## src/rtl/value_mac_array.sv

```systemverilog
// value_mac_array: per-channel signed MAC of FIFO values against an x stream.
// Optional VALUE_MAC_SATURATE_EN: saturating accumulate plus sat_flag port.
module value_mac_array #(
  parameter int CHANNEL_NUM = 4,
  parameter int VAL_BITS    = 8,
  parameter int X_BITS      = 8,
  parameter int ACC_BITS    = 24,
  parameter int LEN_BITS    = 13
) (
  input  logic                            clk,
  input  logic                            rst,
  input  logic                            start,
  input  logic [LEN_BITS-1:0]             row_len,
  input  logic [LEN_BITS-1:0]             row_cnt,
  input  logic [VAL_BITS*CHANNEL_NUM-1:0] val_in,
  input  logic [CHANNEL_NUM-1:0]          val_empty,
  output logic [CHANNEL_NUM-1:0]          val_read,
  input  logic [X_BITS*CHANNEL_NUM-1:0]   x_in,
  input  logic [CHANNEL_NUM-1:0]          x_valid,
  output logic [CHANNEL_NUM-1:0]          x_ready,
  output logic [ACC_BITS*CHANNEL_NUM-1:0] res_out,
  output logic [CHANNEL_NUM-1:0]          res_valid,
  input  logic [CHANNEL_NUM-1:0]          res_ready,
`ifdef VALUE_MAC_SATURATE_EN
  output logic [CHANNEL_NUM-1:0]          sat_flag,
`endif
  output logic                            busy
);
  localparam int PW = VAL_BITS + X_BITS;

  typedef enum logic [1:0] {
    IDLE,
    RUN,
    DRAIN,
    HOLD
  } state_e;

  logic [LEN_BITS-1:0]    len_q;
  logic                   busy_q;
  logic [CHANNEL_NUM-1:0] idle;
  logic                   start_ok;

  assign start_ok = start & ~busy_q & (&idle);
  assign busy     = busy_q;

  // Shared row length latch and registered busy
  always_ff @(posedge clk) begin
    if (!rst) begin
      len_q  <= '0;
      busy_q <= 1'b0;
    end else begin
      if (start_ok) len_q <= row_len;
      busy_q <= ~(&idle);
    end
  end

  for (genvar g = 0; g < CHANNEL_NUM; g++) begin : g_ch
    state_e               state_q;
    logic [LEN_BITS-1:0]  rows_q;
    logic [LEN_BITS-1:0]  iss_q;
    logic [X_BITS-1:0]    x_q;
    logic                 rd_q;
    logic                 pv_q;
    logic [PW-1:0]        prod_q;
    logic [PW-1:0]        prod_d;
    logic [PW-1:0]        va;
    logic [PW-1:0]        xa;
    logic [ACC_BITS-1:0]  acc_q;
    logic [ACC_BITS-1:0]  acc_d;
    logic [ACC_BITS-1:0]  pext;
    logic [VAL_BITS-1:0]  v;
    logic                 issue;
    logic                 last;
`ifdef VALUE_MAC_SATURATE_EN
    logic [ACC_BITS:0]    sum;
    logic                 ovf;
    logic                 sat_q;
`endif

    assign v    = val_in[g*VAL_BITS +: VAL_BITS];
    assign pext = ACC_BITS'($signed(prod_q));

    // Issue gate, signed product and next accumulator value
    always_comb begin
      issue  = (state_q == RUN) & ~val_empty[g] & x_valid[g]
             & (iss_q < len_q);
      last   = (iss_q + LEN_BITS'(issue)) == len_q;
      va     = {{X_BITS{v[VAL_BITS-1]}}, v};
      xa     = {{VAL_BITS{x_q[X_BITS-1]}}, x_q};
      prod_d = va * xa;
`ifdef VALUE_MAC_SATURATE_EN
      sum   = {acc_q[ACC_BITS-1], acc_q} + {pext[ACC_BITS-1], pext};
      ovf   = sum[ACC_BITS] ^ sum[ACC_BITS-1];
      acc_d = sum[ACC_BITS-1:0];
      if (ovf) begin
        acc_d = sum[ACC_BITS] ? {1'b1, {(ACC_BITS-1){1'b0}}}
                              : {1'b0, {(ACC_BITS-1){1'b1}}};
      end
`else
      acc_d = acc_q + pext;
`endif
    end

    // Channel FSM with operand, product and accumulator pipeline
    always_ff @(posedge clk) begin
      if (!rst) begin
        state_q <= IDLE;
        rows_q  <= '0;
        iss_q   <= '0;
        x_q     <= '0;
        rd_q    <= 1'b0;
        pv_q    <= 1'b0;
        prod_q  <= '0;
        acc_q   <= '0;
`ifdef VALUE_MAC_SATURATE_EN
        sat_q   <= 1'b0;
`endif
      end else begin
        rd_q <= issue;
        pv_q <= rd_q;
        if (issue) x_q <= x_in[g*X_BITS +: X_BITS];
        if (rd_q) prod_q <= prod_d;
        if (pv_q) acc_q <= acc_d;
`ifdef VALUE_MAC_SATURATE_EN
        if (pv_q && ovf) sat_q <= 1'b1;
`endif
        unique case (state_q)
          IDLE: begin
            if (start_ok && row_cnt != '0) begin
              rows_q  <= row_cnt;
              iss_q   <= '0;
              acc_q   <= '0;
`ifdef VALUE_MAC_SATURATE_EN
              sat_q   <= 1'b0;
`endif
              state_q <= (row_len == '0) ? HOLD : RUN;
            end
          end
          RUN: begin
            iss_q <= iss_q + LEN_BITS'(issue);
            if (last) state_q <= DRAIN;
          end
          DRAIN: begin
            if (!rd_q) state_q <= HOLD;
          end
          HOLD: begin
            if (res_ready[g]) begin
              acc_q   <= '0;
              iss_q   <= '0;
              rows_q  <= rows_q - LEN_BITS'(1);
`ifdef VALUE_MAC_SATURATE_EN
              sat_q   <= 1'b0;
`endif
              state_q <= (rows_q == LEN_BITS'(1)) ? IDLE : RUN;
            end
          end
          default: state_q <= IDLE;
        endcase
      end
    end

    assign val_read[g]  = issue;
    assign x_ready[g]   = issue;
    assign res_valid[g] = (state_q == HOLD);
    assign idle[g]      = (state_q == IDLE);
    assign res_out[g*ACC_BITS +: ACC_BITS] =
      (state_q == HOLD) ? acc_q : '0;
`ifdef VALUE_MAC_SATURATE_EN
    assign sat_flag[g] = sat_q;
`endif
  end

endmodule

```

## config.mk

```make
export PLATFORM = ihp-sg13g2
export DESIGN_NAME = value_mac_array
export DESIGN_NICKNAME = d
export VERILOG_FILES = /design/src/rtl/value_mac_array.sv
export SDC_FILE = /design/constraint.sdc
export NUM_CORES = 2
export LEC_CHECK = 0
export ABC_AREA = 0
export ABC_CLOCK_PERIOD_IN_PS = 9010
export BUFFER_PORTS_ARGS = -buffer_cell sg13g2_buf_2
export CORE_AREA = 20 20 441 444
export DETAILED_ROUTE_END_ITERATION = 10
export DIE_AREA = 0 0 461 464
export PLACE_DENSITY_LB_ADDON = 0.3
export SYNTH_ARGS = -nofsm -noshare
export SYNTH_HDL_FRONTEND = slang
export SYNTH_SLANG_ARGS = --single-unit
```

## constraint.sdc

```tcl
create_clock -name clk -period 9.01 [get_ports clk]
set_input_delay 0.4505 -clock clk [delete_from_list [all_inputs] [get_ports clk]]
set_output_delay 0.4505 -clock clk [all_outputs]
set_load 0.01 [all_outputs]
```

==> flow_metrics.py <==
metrics = {
    "finish": {
        "syn_to_final_growth_pct": 6.05,
        "insertedDiodeCount": 0,
        "nNetsFinal": 5473,
        "fin_cells": 5375,
        "layout_common_cells": "nand2_1, nor2_1, o21ai_1, xnor2_1, a21oi_1",
        "drive_gt1_share_pct": 5.21,
        "final_common_cell": "nand2_1",
    },
    "synth": {
        "seq_area_frac_synth_pct": 25.9,
        "synthSimpleGateAreaFrac_pct": 29.1,
        "synth_cell_types": 35,
        "postSynthCellCount": 5138,
        "synth_area_mm2": 0.0617,
        "synth_comb_area_leader": "simple AND/OR/NAND/NOR gates",
        "synth_seq_cells": 326,
        "synth_xor_area_share_pct": 14.5,
        "syn-mean-instance-area_um2": 12.0,
        "synth_mux_area_share_pct": 2.32,
        "ys.warnings.count": 1,
        "synth-compound-area-share_pct": 17.9,
    },
    "global_route": {
        "gr-usage-all-layers_pct": 7.73,
        "grt.overflow.total": 0,
        "grt_pass1_vias": 31393,
        "grt_pass1_wl_mm": 204,
        "grt_max_degree": 9,
        "antenna_found_initial": 1,
    },
    "placed_design": {
        "gp_congestion": 0.518,
        "portBuffers": 213,
        "hpwl_mm": 105,
        "placed_cells": 5316,
    },
    "worst_setup_path": {
        "path_class": "in -> reg",
        "worstPathRequired_ns": 9.19,
        "crit_path_end_kind": "flip-flop",
        "worstPathMaxFanout": 8,
        "crit_arrival_ns": 4.01,
        "startpoint_type": "input port",
    },
    "power_and_ir_drop": {
        "ir_drop_v": 0.00277,
        "power_density_mw_per_mm2": 76.9,
        "p_leak_nw": 7140,
    },
    "sta": {
        "fmax_mhz": 261,
        "period_needed_ns": 3.83,
        "hold_viol": 0,
        "finalCritPeriodShare_pct": 42.5,
        "rsz0062_at_grt": "no",
        "fanout_violations": 0,
        "worst_slew_pin_slew_ns": 0.720,
        "relSlewSlack_pct": 71.3,
        "fin_tns_setup_ns": 0,
        "fin_skew_ns": 0.0196,
        "setup_viol": 0,
        "drv_slew": 0,
    },
    "clock_network": {
        "postCtsResizedCells": 0,
        "cts.sinks": 326,
        "cts_root_buffer": "buf_16",
        "post-cts-setup-buffers": 0,
        "hold_buffers": 0,
        "clock_path_buffers": 3,
        "clk_pin_slew_ns": 0.03,
        "insertion_delay_ns": 0.30,
        "cts_buffers": 50,
        "cts_tree": "built",
        "cts-htree-levels": 3,
    },
    "routing": {
        "avgRoutedWirePerCell_um": 24.5,
        "viasPerCell": 5.97,
        "drtIter0Drc": 1378,
        "num_vias": 32109,
        "drtPass1Iterations": 5,
        "wl_metal2_mm": 70.1,
        "finalWirelength_mm": 131,
        "ant_nets": 0,
        "drc": 0,
        "metal4_length_mm": 3.56,
        "metal3WireLength_mm": 57.8,
    },
    "floorplanning": {
        "n_tap_cell": 0,
        "num_rows": 111,
        "chipHeight_um": 464,
        "core_mm2": 0.176,
        "initial_core_util_pct": 35.0,
        "boundaryPins": 214,
        "dieArea_mm2": 0.214,
        "die_w_um": 461,
    },
    "run_status": {
        "status": "completed",
    },
    "job": {
        "maxCapViolCount": 0,
    },
    "min_path": {
        "hp-class": "reg -> reg",
    },
}
## logic make-up (layout without fill, tap and decap cells)
kind of cell / count (synthesis) / count (layout)
flip-flops: 326 / 326
XOR/XNOR: 615 / 615
multiplexers: 79 / 79
buffers and inverters: 852 / 764
AND/OR/NAND/NOR: 2148 / 2148
AO/OA/AOI/OAI: 1117 / 1117
other: 1 / 326
## path summary, 6_finish.rpt
kind / startpoint / end / slack, ns / cells after the start
max: val_in[25] / g_ch[3].prod_q[14] / 5.18 / 22
min: g_ch[1].rows_q[12] / g_ch[1].rows_q[12] / 0.31 / 2
max reg2reg: g_ch[0].x_q[0] / g_ch[0].prod_q[14] / 5.33 / 22
min reg2reg: g_ch[1].rows_q[12] / g_ch[1].rows_q[12] / 0.31 / 2
## report_power, final
part           internal, W  total (W)  switching, W
sequential         0.00213    0.00222     0.0000855
combinational     0.000518    0.00140      0.000880
clock             0.000920    0.00142      0.000497
## synthesized netlist by cell type
cell type  count  area, um2
o21ai_1      476       4320
nand2b_1     144       1310
a21o_1        74        940
nor3_1       106        962
and4_1        11        160
or4_1          5       72.6
nand3_1      121       1100
nand2_2        3       32.7
or2_1         65        590
tiehi          1       7.26
mux2_1        79       1430
xor2_1       176       2550
nor2_1       547       3970
a221oi_1      72       1050
nor4_2         2       43.5
nand2_1      612       4440
nand4_1       48        523
buf_4         29        421
or3_1         18        229
nor4_1        38        414
and2_1       257       2330
buf_8         10        236
buf_2         72        653
a21oi_1      352       3190
a22oi_1      139       1510
nor2_2         1       10.9
a21oi_2        4       58.1
dfrbpq_1     326      16000
xnor2_1      439       6370
buf_1        550       3990
buf_16         1       45.4
and3_1        29        368
nor2b_1      108        980
inv_1        190       1030
nand3b_1      33        419
## worst max-delay path: stages
cell and delay, ns:
buf_2 0.08, buf_1 0.16, buf_1 0.18, nand2_1 0.21, xor2_1 0.17, a22oi_1 0.12
nand3_1 0.10, xor2_1 0.30, xnor2_1 0.18, xnor2_1 0.15, nor2_1 0.12, o21ai_1 0.14
a221oi_1 0.23, or2_1 0.14, a221oi_1 0.19, o21ai_1 0.15, nand4_1 0.14, a221oi_1 0.31
o21ai_1 0.19, and3_1 0.12, o21ai_1 0.10, a21oi_2 0.07
## through the flow
step	util (%)	worst slack, ns	area [um2]	hold WS (ns)	total power [W]
floorplan	-	5.85	64100	0.270	0.00330
global placement	35.6	5.01	62900	0.289	0.00361
detailed placement	35.6	4.94	62900	0.301	0.00362
CTS	37.1	5.30	65500	0.238	0.00506
global route	37.1	4.86	65500	0.259	0.00531
finish	37.1	5.18	65500	0.306	0.00504
## layer usage
layer	GRT usage [%]	share of wire (%)	up-vias
Metal1	-	-	17130
Metal2	19.0	53	14404
Metal3	12.5	44	575
Metal4	0.0427	2.7	0
Metal5	0	0	-
## flip-flops by register name, summed over array words and instances, names as in the netlist
name          cells
g_ch.rd_q         4
g_ch.rows_q      52
g_ch.prod_q      64
busy              1
g_ch.pv_q         4
g_ch.acc_q       96
g_ch.iss_q       52
g_ch.x_q         32
len_q            13
g_ch.state_q      8
## final cells by class
| class | instances | area (um2) |
|---|---|---|
| Clock buffer | 57 | 2590 |
| Fill cell | 11681 | 111000 |
| Inverter | 190 | 1030 |
| Multi-Input combinational cell | 3959 | 39400 |
| Tie cell | 326 | 2370 |
| Clock inverter | 2 | 10.9 |
| Timing Repair Buffer | 515 | 4120 |
| Sequential cell | 326 | 16000 |
(Power assumes the default switching activity.)
